File: config.mk
export PLATFORM = asap7
export DESIGN_NAME = pipe_scoreboard_flat
export DESIGN_NICKNAME = d
export VERILOG_FILES = /design/src/rtl/pipe_scoreboard_if.sv /design/src/rtl/pipe_scoreboard.sv /design/src/flat_wrapper.sv
export SDC_FILE = /design/constraint.sdc
export NUM_CORES = 1
export LEC_CHECK = 0
export ABC_AREA = 1
export CAP_MARGIN = 20
export CORE_MARGIN = 2
export CORE_UTILIZATION = 63
export CORNER = WC
export CTS_CLUSTER_SIZE = 30
export DETAILED_ROUTE_END_ITERATION = 6
export DONT_BUFFER_PORTS = 1
export HOLD_SLACK_MARGIN = 8.0
export PLACE_DENSITY = 0.81
export SYNTH_ARGS = -nofsm -noshare
export SYNTH_HDL_FRONTEND = slang
export SYNTH_SLANG_ARGS = --single-unit
File: constraint.sdc
# times in ps, capacitances in fF
create_clock -name clk -period 418 [get_ports clk]
set_clock_uncertainty 20 [all_clocks]
set_input_delay 20.9 -clock clk [delete_from_list [all_inputs] [get_ports clk]]
set_output_delay 20.9 -clock clk [all_outputs]
set_load 1 [all_outputs]
File: src/rtl/pipe_scoreboard_if.sv
// ---------------------------------------------------------------------------
// pipe_scoreboard_if
//
// Bundle between the decode stage and the pipeline hazard scoreboard.
//
// Parameters
//   STAGES  in-flight stages tracked after decode (sets the forward-select width)
//   RPORTS  source-operand read ports checked per cycle
//
// Signals (direction seen from the scoreboard, i.e. the slave modport)
//   issue_valid  in   decode presents an instruction
//   issue_wen    in   issued instruction writes a register
//   issue_load   in   issued instruction is a load
//   issue_dest   in   destination register of the issued instruction
//   src_addr     in   source register per port, port p at [5p+4:5p]
//   src_used     in   port p operand is actually read
//   flush        in   kill the instruction being issued this cycle
//   fwd_sel      out  per port, SW bits: 0 = register file, k = stage k-1
//   stall        out  hold decode and PC, bubble into stage 0
//   occupancy    out  count of valid writing entries in flight
// ---------------------------------------------------------------------------
interface pipe_scoreboard_if #(
    parameter int STAGES = 3,
    parameter int RPORTS = 2
);
    localparam int SW = $clog2(STAGES + 1);

    logic                   issue_valid;
    logic                   issue_wen;
    logic                   issue_load;
    logic [4:0]             issue_dest;
    logic [5*RPORTS-1:0]    src_addr;
    logic [RPORTS-1:0]      src_used;
    logic                   flush;
    logic [SW*RPORTS-1:0]   fwd_sel;
    logic                   stall;
    logic [3:0]             occupancy;

    // Decode side.
    modport master (
        output issue_valid, issue_wen, issue_load, issue_dest,
        output src_addr, src_used, flush,
        input  fwd_sel, stall, occupancy
    );

    // Scoreboard side.
    modport slave (
        input  issue_valid, issue_wen, issue_load, issue_dest,
        input  src_addr, src_used, flush,
        output fwd_sel, stall, occupancy
    );
endinterface

File: src/rtl/pipe_scoreboard.sv
// ---------------------------------------------------------------------------
// pipe_scoreboard
//
// Tracks the instructions in flight after decode as a shift register of
// {valid, wen, load, dest} entries (stage 0 = EX) and, for every source
// read port, picks the youngest in-flight producer to forward from. If that
// producer is a load whose data is not yet available (stage < LOAD_READY)
// decode is stalled and a bubble is inserted into stage 0.
//
// Parameters
//   STAGES      in-flight stages tracked after decode (1..8)
//   RPORTS      source-operand read ports (1..4)
//   LOAD_READY  first stage whose load result is forwardable (1..STAGES-1)
//
// Ports
//   clk          in   single clock, rising edge
//   rst          in   asynchronous active-low reset, clears all entries
//   bus          slave side of pipe_scoreboard_if (issue, sources, flush,
//                fwd_sel, stall, occupancy)
//   stall_count  out  32-bit saturating count of stalled cycles; present
//                only when PIPE_SCOREBOARD_STATS_EN is defined
//
// All outputs are combinational functions of the current entries and the
// current inputs; occupancy depends on the entries only.
// ---------------------------------------------------------------------------
module pipe_scoreboard #(
    parameter int STAGES     = 3,
    parameter int RPORTS     = 2,
    parameter int LOAD_READY = 2
) (
    input  logic              clk,
    input  logic              rst,
    pipe_scoreboard_if.slave  bus
`ifdef PIPE_SCOREBOARD_STATS_EN
    ,
    output logic [31:0]       stall_count
`endif
);
    localparam int SW = $clog2(STAGES + 1);

    typedef struct packed {
        logic       valid;
        logic       wen;
        logic       load;
        logic [4:0] dest;
    } entry_t;

    entry_t               stageQ [STAGES];
    entry_t               newEntry;
    logic                 stallAny;
    logic [SW*RPORTS-1:0] fwdSel;
    logic [3:0]           occCount;

    // An entry can feed a port only if it really writes a non-zero register
    // that the port really reads.
    function automatic logic entryMatch(entry_t e, logic [4:0] addr, logic used);
        return e.valid && e.wen && used && (e.dest == addr) && (e.dest != 5'd0);
    endfunction

    // ---------------------------------------------------------------------
    // Hazard detection / forward selection
    // ---------------------------------------------------------------------
    always_comb begin
        logic [SW-1:0] sel;
        logic          blocked;
        // NOTE: every variable written here gets a default first, so no path
        // leaves a value held over from an earlier evaluation (no latch).
        stallAny = 1'b0;
        fwdSel   = '0;
        sel      = '0;
        blocked  = 1'b0;
        for (int p = 0; p < RPORTS; p++) begin
            sel     = '0;
            blocked = 1'b0;
            // Walk oldest to youngest so the youngest match overwrites.
            for (int i = STAGES - 1; i >= 0; i--) begin
                if (entryMatch(stageQ[i], bus.src_addr[p*5 +: 5], bus.src_used[p])) begin
                    sel     = SW'(i + 1);
                    blocked = stageQ[i].load && (i < LOAD_READY);
                end
            end
            // A load that cannot forward yet: stall, and read nothing useful.
            if (blocked) begin
                stallAny = 1'b1;
                sel      = '0;
            end
            fwdSel[p*SW +: SW] = sel;
        end
    end

    // Occupancy counts registered entries only, never the issuing instruction.
    always_comb begin
        occCount = '0;
        for (int i = 0; i < STAGES; i++) begin
            if (stageQ[i].valid && stageQ[i].wen) begin
                occCount = occCount + 4'd1;
            end
        end
    end

    // Flush and stall both turn the issuing instruction into a bubble; flush
    // never touches entries already in flight.
    always_comb begin
        newEntry.valid = bus.issue_valid && !bus.flush && !stallAny;
        newEntry.wen   = bus.issue_wen;
        newEntry.load  = bus.issue_load;
        newEntry.dest  = bus.issue_dest;
    end

    assign bus.fwd_sel   = fwdSel;
    assign bus.stall     = stallAny;
    assign bus.occupancy = occCount;

    // ---------------------------------------------------------------------
    // Entry shift register: stage i -> i+1, last stage retires. With
    // STAGES=1 the shift loop is empty and entry 0 is replaced every cycle.
    // ---------------------------------------------------------------------
    always_ff @(posedge clk or negedge rst) begin
        if (!rst) begin
            // NOTE: the entry array is small control state, not a RAM, so the
            // whole of it is reset; a stale valid bit would create a phantom
            // hazard right after reset.
            for (int i = 0; i < STAGES; i++) begin
                stageQ[i] <= '0;
            end
        end else begin
            // NOTE: non-blocking assignments let every stage sample its
            // predecessor's old value, which is what makes this a shift.
            stageQ[0] <= newEntry;
            for (int i = 1; i < STAGES; i++) begin
                stageQ[i] <= stageQ[i-1];
            end
        end
    end

`ifdef PIPE_SCOREBOARD_STATS_EN
    // Stalled-cycle counter, saturating at all ones.
    always_ff @(posedge clk or negedge rst) begin
        if (!rst) begin
            stall_count <= '0;
        end else if (stallAny && (stall_count != 32'hFFFF_FFFF)) begin
            stall_count <= stall_count + 32'd1;
        end
    end
`endif

endmodule

File: src/flat_wrapper.sv
// flat-port wrapper written by rule: the top's interface ports become plain ports
module pipe_scoreboard_flat 
#(
    parameter int STAGES     = 3,
    parameter int RPORTS     = 2,
    parameter int LOAD_READY = 2
)
  (clk, rst, bus_issue_valid, bus_issue_wen, bus_issue_load, bus_issue_dest, bus_src_addr, bus_src_used, bus_flush, bus_fwd_sel, bus_stall, bus_occupancy);
  pipe_scoreboard_if #(.STAGES(STAGES), .RPORTS(RPORTS)) bus_i ();
  input  logic clk;
  input  logic rst;
  input wire logic [$bits(bus_i.issue_valid)-1:0] bus_issue_valid;
  input wire logic [$bits(bus_i.issue_wen)-1:0] bus_issue_wen;
  input wire logic [$bits(bus_i.issue_load)-1:0] bus_issue_load;
  input wire logic [$bits(bus_i.issue_dest)-1:0] bus_issue_dest;
  input wire logic [$bits(bus_i.src_addr)-1:0] bus_src_addr;
  input wire logic [$bits(bus_i.src_used)-1:0] bus_src_used;
  input wire logic [$bits(bus_i.flush)-1:0] bus_flush;
  output wire logic [$bits(bus_i.fwd_sel)-1:0] bus_fwd_sel;
  output wire logic [$bits(bus_i.stall)-1:0] bus_stall;
  output wire logic [$bits(bus_i.occupancy)-1:0] bus_occupancy;
  assign bus_i.issue_valid = bus_issue_valid;
  assign bus_i.issue_wen = bus_issue_wen;
  assign bus_i.issue_load = bus_issue_load;
  assign bus_i.issue_dest = bus_issue_dest;
  assign bus_i.src_addr = bus_src_addr;
  assign bus_i.src_used = bus_src_used;
  assign bus_i.flush = bus_flush;
  assign bus_fwd_sel = bus_i.fwd_sel;
  assign bus_stall = bus_i.stall;
  assign bus_occupancy = bus_i.occupancy;
  pipe_scoreboard #(.STAGES(STAGES), .RPORTS(RPORTS), .LOAD_READY(LOAD_READY)) u_core (.clk(clk), .rst(rst), .bus(bus_i));
endmodule
==> results of run 1 <==
[kinds of logic after synthesis]
group | synth area share (%)
AO/OA/AOI/OAI | 6.277
adder cells (fa/ha/maj) | 0.5650
XOR/XNOR | 19.46
other | 0.3766
buffers and inverters | 5.210
AND/OR/NAND/NOR | 30.57
flip-flops | 37.54
[metal layers]
| layer | share of wire (%) | global-route usage (%) |
|---|---|---|
| M6 | 0 | 0 |
| M7 | 0 | 0 |
| M4 | 11 | 2.615 |
| M3 | 52 | 12.59 |
| M2 | 31 | 10.84 |
| M5 | 6.2 | 2.565 |
[power breakdown]
group / total, mW / internal (mW) / switching [mW]
combinational: 0.0296 / 0.0159 / 0.0135
clock: 0.0237 / 0.00761 / 0.0161
sequential: 0.0458 / 0.0420 / 0.00374
[what timing repair did]
item	4_1_cts	5_1_grt
endpoints found under the hold margin	31	3
setup buffers	2	1
gates resized for setup	1	3
pin swaps	10	13
hold buffers	45	1
endpoints found under the setup margin	5	6
[critical path, cell delays in order (launching register included)]
cell and delay (ps):
DFFASRHQNx1 134, NAND3x1 48, NOR2x1 39, NOR2x1 32, NAND2x1 21, INVx2 18
NOR2x1 16, AO21x2 38
[stage by stage]
step | worst slack, ps | area [um^2] | total power, mW | setup TNS (ps)
3_5_place_dp | 50.54 | 25.31 | 0.06902 | 0
6_report | -46.34 | 29.39 | 0.09908 | -190.6
2_1_floorplan | 64.76 | 24.23 | 0.06757 | 0
3_3_place_gp | 52.94 | 25.31 | 0.06870 | 0
5_1_grt | -63.80 | 29.39 | 0.1022 | -270.5
4_1_cts | -42.52 | 29.04 | 0.09759 | -184.8
[area by class of cell]
class / count / area, um^2
Clock buffer: 4 / 0.2916
Timing Repair Buffer: 49 / 3.645
Multi-Input combinational cell: 99 / 13.33
Fill cell: 133 / 4.593
Sequential cell: 23 / 8.719
Tie cell: 25 / 1.094
Tap cell: 42 / 1.225
Inverter: 23 / 1.094
[layout by cell type, fill, tap and decap left out]
cell	count
NAND3x2	1
NOR2x2	7
MAJx2	1
INVx2	3
XOR2x2	26
OA22x2	1
NOR3x2	1
NAND2x1	15
AND2x4	3
OA21x2	3
NOR3x1	4
AOI21x1	2
OAI21x1	3
TIEHIx1	23
OR2x2	1
AOI22x1	1
BUFx6f	1
DFFASRHQNx1	23
INVx4	1
NAND2x2	9
AND3x1	4
AOI211x1	1
NOR2x1	6
TIELOx1	2
BUFx2	52
XOR2x1	2
NAND3x1	4
AO21x2	1
AND4x1	3
INVx1	19
[Yosys cell counts]
cell / instances
XOR2x2: 26
DFFASRHQNx1: 23
INVx1: 19
NAND2x1: 17
NAND2x2: 7
NOR2x2: 7
NOR2x1: 6
AND3x1: 4
INVx2: 4
NAND3x1: 4
NOR3x1: 4
AND2x4: 3
AND4x1: 3
OA21x2: 3
OAI21x1: 3
AOI21x1: 2
BUFx2: 2
XOR2x1: 2
AO21x2: 1
AOI211x1: 1
AOI22x1: 1
MAJx2: 1
NAND3x2: 1
NOR3x2: 1
OA22x2: 1
OR2x2: 1
TIEHIx1: 1
TIELOx1: 1
[how the worst min path moves through the flow]
| stage | depth (start not counted) | endpoint | slack [ps] | start |
|---|---|---|---|---|
| finish | 7 | u_core.stageQ[23] | 8 | bus_src_used[0] |
| detailed placement | 0 | u_core.stageQ[13] | -26 | rst |
| CTS | 4 | u_core.stageQ[13] | 10 | rst |
| global route | 7 | u_core.stageQ[23] | 10 | bus_src_used[0] |
| floorplan | 0 | u_core.stageQ[0] | -27 | rst |
| global placement | 0 | u_core.stageQ[13] | -27 | rst |
==> flow_summary_export.csv, run 1 <==
group,metric,value,unit
cells_and_area,largestRegisters,"u_core.stageQ (23)",
setup_path,worstSetupEndpoint,"bus_fwd_sel[2]",
cells_and_area,area_delta_synth_final,26.55,%
cells_and_area,drive_gt1_share,49.78,%
power_and_ir_drop,power_leakage,279.6,nW
setup_path,reg2regPathDepth,7,
setup_path,cp-start-kind,"flop",
global_route,grt_pass1_wl,754,um
detailed_routing,drc,0,
floorplanning,initial_core_util,68.34,%
cts,cts_tree,"done",
global_route,grt_max_degree,24,
detailed_routing,drt_wl_total,470,um
sta,final-setup-viol-count,5,
detailed_routing,ant_nets,0,
yosys,ys_types,28,
floorplanning,ios,32,
detailed_routing,wl_per_cell,1.774,um
floorplanning,die_h,10.07,um
sta,min_period,464.3,ps
hold_path,worstHoldPathType,"input pin to flop",
cells_and_area,n_antenna_cell,0,
detailed_routing,dr.pass1.iters,4,
setup_path,crit_fanout,4,
yosys,ys_seq_area_share,37.54,%
placed_design,dp.cells,212,
setup_path,crit_path_start,"u_core.stageQ[9]",
floorplanning,die_x,10.07,um
job,drv_cap,0,
status,status,"finished, violations left",
cells_and_area,finalNonFillerCells,265,
setup_path,endpoint_kind,"output port",
floorplanning,num_rows,21,
sta,drv_slew,0,
yosys,synthesis.area,23.23,um^2
cells_and_area,fin_util,86.49,%
sta,rsz0062_at_grt,"true",
global_route,grt.overflow.total,0,
yosys,postSynthCellCount,149,
global_route,grt_pass1_vias,1543,
cts,root_buffer,"BUFx2",
cts,clk_pin_slew,63,ps
detailed_routing,dr_wl_m4,50,um
detailed_routing,drt_iter0_drc,14,
placed_design,port_buffers,0,
floorplanning,core,33.99,um^2
sta,maxSlewHeadroom,50.67,%
cts,clock-sinks,23,
power_and_ir_drop,p_per_area,3371,nW/um^2
yosys,ys_ff_latch,23,
sta,hold_ws,7.643,ps
setup_path,r2r_slack,19,ps
sta,finalHoldViolCount,0,
sta,worst_pin_slew,157.9,ps
global_route,track_usage,5.879,%
cts,numCtsBuffers,3,
setup_path,worstSetupPathType,"flop to output port",
status,violations,"setup timing",
floorplanning,dieArea,101.4,um^2
yosys,yosysWarnings,1,
yosys,synth_area_leaders,"DFFASRHQNx1, XOR2x2, NAND2x1",
placed_design,gp_congestion,0.5011,
power_and_ir_drop,ir_worst_vdd,1.359,mV
cells_and_area,top_register,"u_core.stageQ",
setup_path,critPathRequiredTime,377,ps
setup_path,timing.rr.end,"u_core.stageQ[23]",
detailed_routing,m2_length,146,um
cells_and_area,largest_reg_flops,23,
placed_design,dp_hpwl,331.2,um
detailed_routing,via_count,1523,
sta,finalWorstSetupSlack,-46.34,ps
yosys,syn_avg_cell_area,0.1559,um^2
cts,clk_latency,74,ps
sta,timing.final.crit_share,111.1,%
detailed_routing,routed_via_density,5.747,
yosys,yosysTopAreaCell,"DFFASRHQNx1",
cts,h-tree-depth,1,
yosys,synth.top_cell.area_share,37.54,%
detailed_routing,wl_m3,244,um
cells_and_area,nets,247,
setup_path,rr_startpoint,"u_core.stageQ[17]",
cts,clk_path_buf_depth,2,
sta,max_freq,2154,MHz
setup_path,cp_data_arrival_time,423,ps
Power figures use the tool's default switching activity.
==> run 2, diff against run 1 <==
CORE_ASPECT_RATIO = 1.1   (was default)
PLACE_DENSITY = 0.86   (was 0.81)
==> run 2 against run 1 <==
Against the previous run: the flow still finishes with violations (setup timing); register-to-register slack got worse by 6 ps; clock power rose by 27%; flip-flop and latch count unchanged; first-iteration DRC count rose by 57%; via count is 4.9% higher; critical path type unchanged; maximum frequency down 1.6%; worst hold slack improved by 7.1 ps; global-route usage rose by 0.097 points; combinational power is 4% higher; sequential power about the same; power is 7.8% higher.
==> flow_summary_export.csv, run 2 (synthesis results as in run 1) <==
group,metric,value,unit
floorplanning,num_rows,22,
placed_design,port_buffers,0,
cells_and_area,largestRegisters,"u_core.stageQ (23)",
power_and_ir_drop,p_sw,34.58,uW
global_route,grt.overflow.total,0,
detailed_routing,routed_via_density,5.850,
setup_path,crit_fanout,4,
power_and_ir_drop,swShare,32.37,%
detailed_routing,drt_iter0_drc,22,
cts,root_buffer,"BUFx2",
cells_and_area,top_register,"u_core.stageQ",
cts,clk_pin_slew,67,ps
cts,cts_tree,"done",
detailed_routing,wl_per_cell,2.015,um
cells_and_area,fin_util,87.74,%
sta,final-setup-viol-count,5,
floorplanning,die_x,9.789,um
cts,numCtsBuffers,3,
sta,finalHoldViolCount,0,
power_and_ir_drop,seqPwrFrac,43.0,%
cells_and_area,area_delta_synth_final,28.44,%
power_and_ir_drop,p_int,71.95,uW
power_and_ir_drop,p_per_area,3581,nW/um^2
power_and_ir_drop,comb_power_share,28.9,%
detailed_routing,via_count,1597,
cells_and_area,nets,253,
global_route,grt_pass1_vias,1542,
setup_path,cpPeakStageDelay,138,ps
detailed_routing,dr_wl_m4,56,um
floorplanning,initial_core_util,68.31,%
power_and_ir_drop,power,106.8,uW
detailed_routing,m2_length,159,um
setup_path,cp-start-kind,"flop",
cts,clk_latency,76,ps
floorplanning,dieArea,101.5,um^2
cts,h-tree-depth,1,
detailed_routing,dr.pass1.iters,4,
setup_path,crit_chain,"NAND3x1 -> NOR2x1 -> NOR2x1 -> NAND2x1 -> INVx2 -> NOR2x1 -> AO21x2",
cells_and_area,final_cell_mix,"BUFx2, XOR2x2, DFFASRHQNx1, TIEHIx1, INVx1",
sta,min_period,472.0,ps
placed_design,dp_hpwl,337.6,um
cts,clock-sinks,23,
global_route,track_usage,5.975,%
sta,drv_slew,0,
cells_and_area,largest_reg_flops,23,
detailed_routing,drc,0,
sta,max_freq,2119,MHz
detailed_routing,ant_nets,0,
floorplanning,die_h,10.37,um
setup_path,endpoint_kind,"output port",
cts,clk_path_buf_depth,2,
setup_path,cp_data_arrival_time,431,ps
placed_design,dp.cells,214,
power_and_ir_drop,power_leakage,282.9,nW
sta,worst_pin_slew,160.5,ps
cells_and_area,drive_gt1_share,50.22,%
sta,finalWorstSetupSlack,-54.02,ps
sta,rsz0062_at_grt,"true",
sta,timing.final.crit_share,112.9,%
placed_design,gp_congestion,0.4907,
status,violations,"setup timing",
setup_path,worstSetupPathType,"flop to output port",
status,status,"finished, violations left",
sta,hold_ws,14.79,ps
setup_path,crit_top_cell,"NOR2x1",
power_and_ir_drop,ir_worst_vdd,3.286,mV
floorplanning,core,34.00,um^2
hold_path,worstHoldPathType,"input pin to flop",
detailed_routing,drt_wl_total,550,um
job,drv_cap,0,
cells_and_area,mostFrequentLayoutCell,"BUFx2",
global_route,grt_max_degree,24,
global_route,grt_pass1_wl,768,um
detailed_routing,routed.top_layer,"M5",
cells_and_area,finalNonFillerCells,273,
cells_and_area,n_antenna_cell,0,
floorplanning,ios,32,
detailed_routing,wl_m3,302,um
setup_path,critPathRequiredTime,377,ps
sta,maxSlewHeadroom,49.85,%
power_and_ir_drop,clkPwrFrac,28.1,%
setup_path,cp_slowest_cell,"DFFASRHQNx1",
==> run 2: cell types whose count changed in the layout (fill, tap and decap cells not counted) <==
| cell | previous run | this run |
|---|---|---|
| NAND2x1 | 15 | 17 |
| NAND2x2 | 9 | 7 |
| INVx4 | 1 | 0 |
| BUFx3 | 0 | 1 |
| BUFx10 | 0 | 1 |
| BUFx2 | 52 | 57 |
| BUFx6f | 1 | 0 |
| INVx3 | 0 | 1 |
==> run 2: path summary, 6_finish.rpt <==
check	endpoint	slack, ps	startpoint	depth (start not counted)
hold / removal	u_core.stageQ[23]	15	bus_src_addr[1]	7
max in group asynchronous	u_core.stageQ[4]	302	rst	5
setup reg to reg	u_core.stageQ[23]	13	u_core.stageQ[17]	8
hold reg to reg	u_core.stageQ[10]	71	u_core.stageQ[18]	1
setup / recovery	bus_fwd_sel[2]	-54	u_core.stageQ[9]	7
min in group asynchronous	u_core.stageQ[2]	28	rst	5
==> run 2: worst max-delay path, delay by kind of cell (launching register included) <==
kind | cells | cell delay [ps]
DFF | 1 | 138
AOI/OAI and AO/OA | 1 | 38
buffers and inverters | 1 | 19
and+or+nand+nor | 5 | 159
==> run 2: power by group through the flow <==
stage,clock [mW],combinational (mW),sequential (mW)
2_1_floorplan,0,0.0210,0.0465
6_report,0.0300,0.0309,0.0459
3_5_place_dp,0,0.0221,0.0470
3_3_place_gp,0,0.0218,0.0469
5_1_grt,0.0316,0.0317,0.0461
4_1_cts,0.0297,0.0291,0.0458
==> run 2: repair_timing <==
action	CTS	global route
setup endpoints to repair	5	5
setup buffers	3	4
hold endpoints to repair	31	3
gates resized for setup	1	0
pin swaps	7	4
cloned	0	0
hold buffers	47	1
==> run 2: layer usage <==
metal / vias to the layer above / GRT usage [%]
M7: - / 0
M4: 22 / 3.137
M3: 119 / 13.32
M5: 0 / 2.307
M6: 0 / 0
M1: 586 / -
M2: 870 / 10.17
==> run 2: through the flow <==
stage	area [um^2]	setup WS (ps)	TNS [ps]
after global routing	29.83	-60.95	-281.8
after floorplan	24.23	64.76	0
after CTS	29.45	-48.13	-196.5
after detailed placement	25.37	46.47	0
after global placement	25.37	53.28	0
final	29.83	-54.02	-237.5
==> run 2: layout make-up <==
| type | instances | area (um^2) |
|---|---|---|
| repair buffers | 55 | 4.024 |
| fillers | 107 | 4.170 |
| multi-input cells | 99 | 13.21 |
| well taps | 44 | 1.283 |
| clock buffers | 4 | 0.4228 |
| tie cells | 25 | 1.094 |
| flip-flops and latches | 23 | 8.719 |
| inverters | 23 | 1.079 |
==> run 3, diff against run 2 <==
CORE_MARGIN = 1   (was 2)
CORE_UTILIZATION = 65   (was 63)
PLACE_DENSITY = 0.89   (was 0.86)
clock period = 586 ps   (was 418 ps; I/O delays follow)
==> run 3 against run 2 <==
Against the previous run: the flow now finishes without violations; setup slack improved by 170 ps; final cell count is 4.4% lower; global-route usage increased by 3.9 points; largest power group unchanged.
==> flow_summary_export.csv, run 3 (synthesis results as in run 1) <==
group,metric,value,unit
floorplanning,die_h,8.269,um
floorplanning,ios,32,
placed_design,port_buffers,0,
detailed_routing,dr.pass1.iters,3,
detailed_routing,drc,0,
sta,rsz0062_at_grt,"false",
setup_path,worstSetupPathType,"flop to output port",
cells_and_area,drive_gt1_share,47.47,%
detailed_routing,drt_iter0_drc,16,
cts,post-cts-setup-buffer-count,0,
setup_path,cp_data_arrival_time,418,ps
cts,root_buffer,"BUFx2",
job,drv_cap,0,
floorplanning,core,33.68,um^2
floorplanning,dieArea,63.66,um^2
cts,h-tree-depth,1,
floorplanning,die_x,7.699,um
placed_design,gp_congestion,0.4831,
cts,cts_resized,0,
setup_path,critPathRequiredTime,537,ps
detailed_routing,drt_wl_total,471,um
global_route,grt_pass1_vias,1558,
cts,clock-sinks,23,
sta,maxSlewHeadroom,51.83,%
cts,cts_tree,"done",
sta,max_freq,2139,MHz
cells_and_area,final_cell_mix,"BUFx2, XOR2x2, DFFASRHQNx1, TIEHIx1, INVx1",
cells_and_area,nets,241,
detailed_routing,ant_nets,0,
sta,timing.final.crit_share,79.79,%
cts,clk_latency,71,ps
detailed_routing,via_count,1481,
setup_path,endpoint_kind,"output port",
global_route,grt_max_degree,24,
global_route,grt.overflow.total,0,
placed_design,place_area,25.37,um^2
sta,final-setup-viol-count,0,
global_route,track_usage,9.887,%
cts,clk_pin_slew,60,ps
cells_and_area,n_antenna_cell,0,
cells_and_area,final_area,28.80,um^2
sta,setup_tns,0,ps
cells_and_area,largest_reg_flops,23,
setup_path,crit_fanout,4,
cts,clk_path_buf_depth,2,
power_and_ir_drop,power,69.81,uW
power_and_ir_drop,ir_worst_vdd,1.978,mV
cells_and_area,top_register,"u_core.stageQ",
detailed_routing,routed_via_density,5.674,
cells_and_area,largestRegisters,"u_core.stageQ (23)",
power_and_ir_drop,p_per_area,2424,nW/um^2
sta,finalHoldViolCount,0,
sta,worst_pin_slew,154.1,ps
floorplanning,initial_core_util,68.96,%
status,status,"complete, no violations",
detailed_routing,wl_per_cell,1.805,um
sta,min_period,467.6,ps
placed_design,dp_hpwl,315.9,um
power_and_ir_drop,power_leakage,265.0,nW
cells_and_area,area_delta_synth_final,23.98,%
floorplanning,num_rows,22,
sta,drv_slew,0,
placed_design,dp.cells,214,
cells_and_area,fillers,118,
cts,numCtsBuffers,3,
setup_path,cp-start-kind,"flop",
hold_path,worstHoldPathType,"input pin to flop",
cells_and_area,finalNonFillerCells,261,
cells_and_area,mostFrequentLayoutCell,"BUFx2",
global_route,grt_pass1_wl,774,um
==> run 3: cell count changes in the layout (fill, tap and decap cells not counted), sizes merged <==
cell,change
BUF,-12
==> run 3: path summary, 6_finish.rpt <==
kind	cells past startpoint	to	slack, ps	start
max reg2reg	7	u_core.stageQ[23]	184	u_core.stageQ[17]
min reg2reg	1	u_core.stageQ[9]	81	u_core.stageQ[17]
max	6	bus_stall	118	u_core.stageQ[10]
max in group asynchronous	4	u_core.stageQ[23]	483	rst
min in group asynchronous	4	u_core.stageQ[20]	21	rst
min	5	u_core.stageQ[23]	16	bus_issue_valid
==> run 3: power breakdown <==
group	leakage, nW	total, mW	switching (mW)	internal (mW)
logic	205	0.0207	0.00959	0.0109
clock network	3.77	0.0163	0.0108	0.00543
registers	56.5	0.0328	0.00282	0.0299
==> run 3: worst max-delay path, stage by stage (launching register included) <==
cell and delay (ps):
DFFASRHQNx1 134, XOR2x1 59, NAND2x2 30, NOR2x2 24, NAND3x2 33, OAI21x1 25, OR2x2 41
==> run 3: per-stage QoR <==
stage          utilization, %  setup slack (ps)  hold WS, ps
3_5_place_dp            75.32             210.4       -18.50
5_1_grt                 85.50             102.2        18.72
2_1_floorplan               -             224.4       -18.95
3_3_place_gp            75.32             216.7       -18.30
4_1_cts                 85.50             118.8        13.58
6_report                85.50             118.4        16.10
==> run 3: final cells by class <==
| cell class | instances | area, um^2 | area share [%] |
|---|---|---|---|
| Tap cell | 44 | 1.283 | 4.456 |
| Sequential cell | 23 | 8.719 | 30.28 |
| Tie cell | 25 | 1.094 | 3.797 |
| Inverter | 23 | 1.064 | 3.696 |
| Clock buffer | 4 | 0.2916 | 1.013 |
| Timing Repair Buffer | 43 | 3.135 | 10.89 |
| Multi-Input combinational cell | 99 | 13.21 | 45.87 |
==> run 3: layer usage <==
layer  part of all wire (%)  wire (um)  vias up  GRT usage [%]
M7                        0          0        -              0
M6                        0          0        0              0
M5                      4.2         20        0          2.798
M4                       11         54       17          3.088
M3                       58        271      115          23.55
M2                       27        126      788          17.82
M1                        -          -      561              -
==> run 3: repair_timing <==
action	in CTS	in global routing
hold buffers	43	0
endpoints found under the setup margin	0	0
endpoints found under the hold margin	31	0
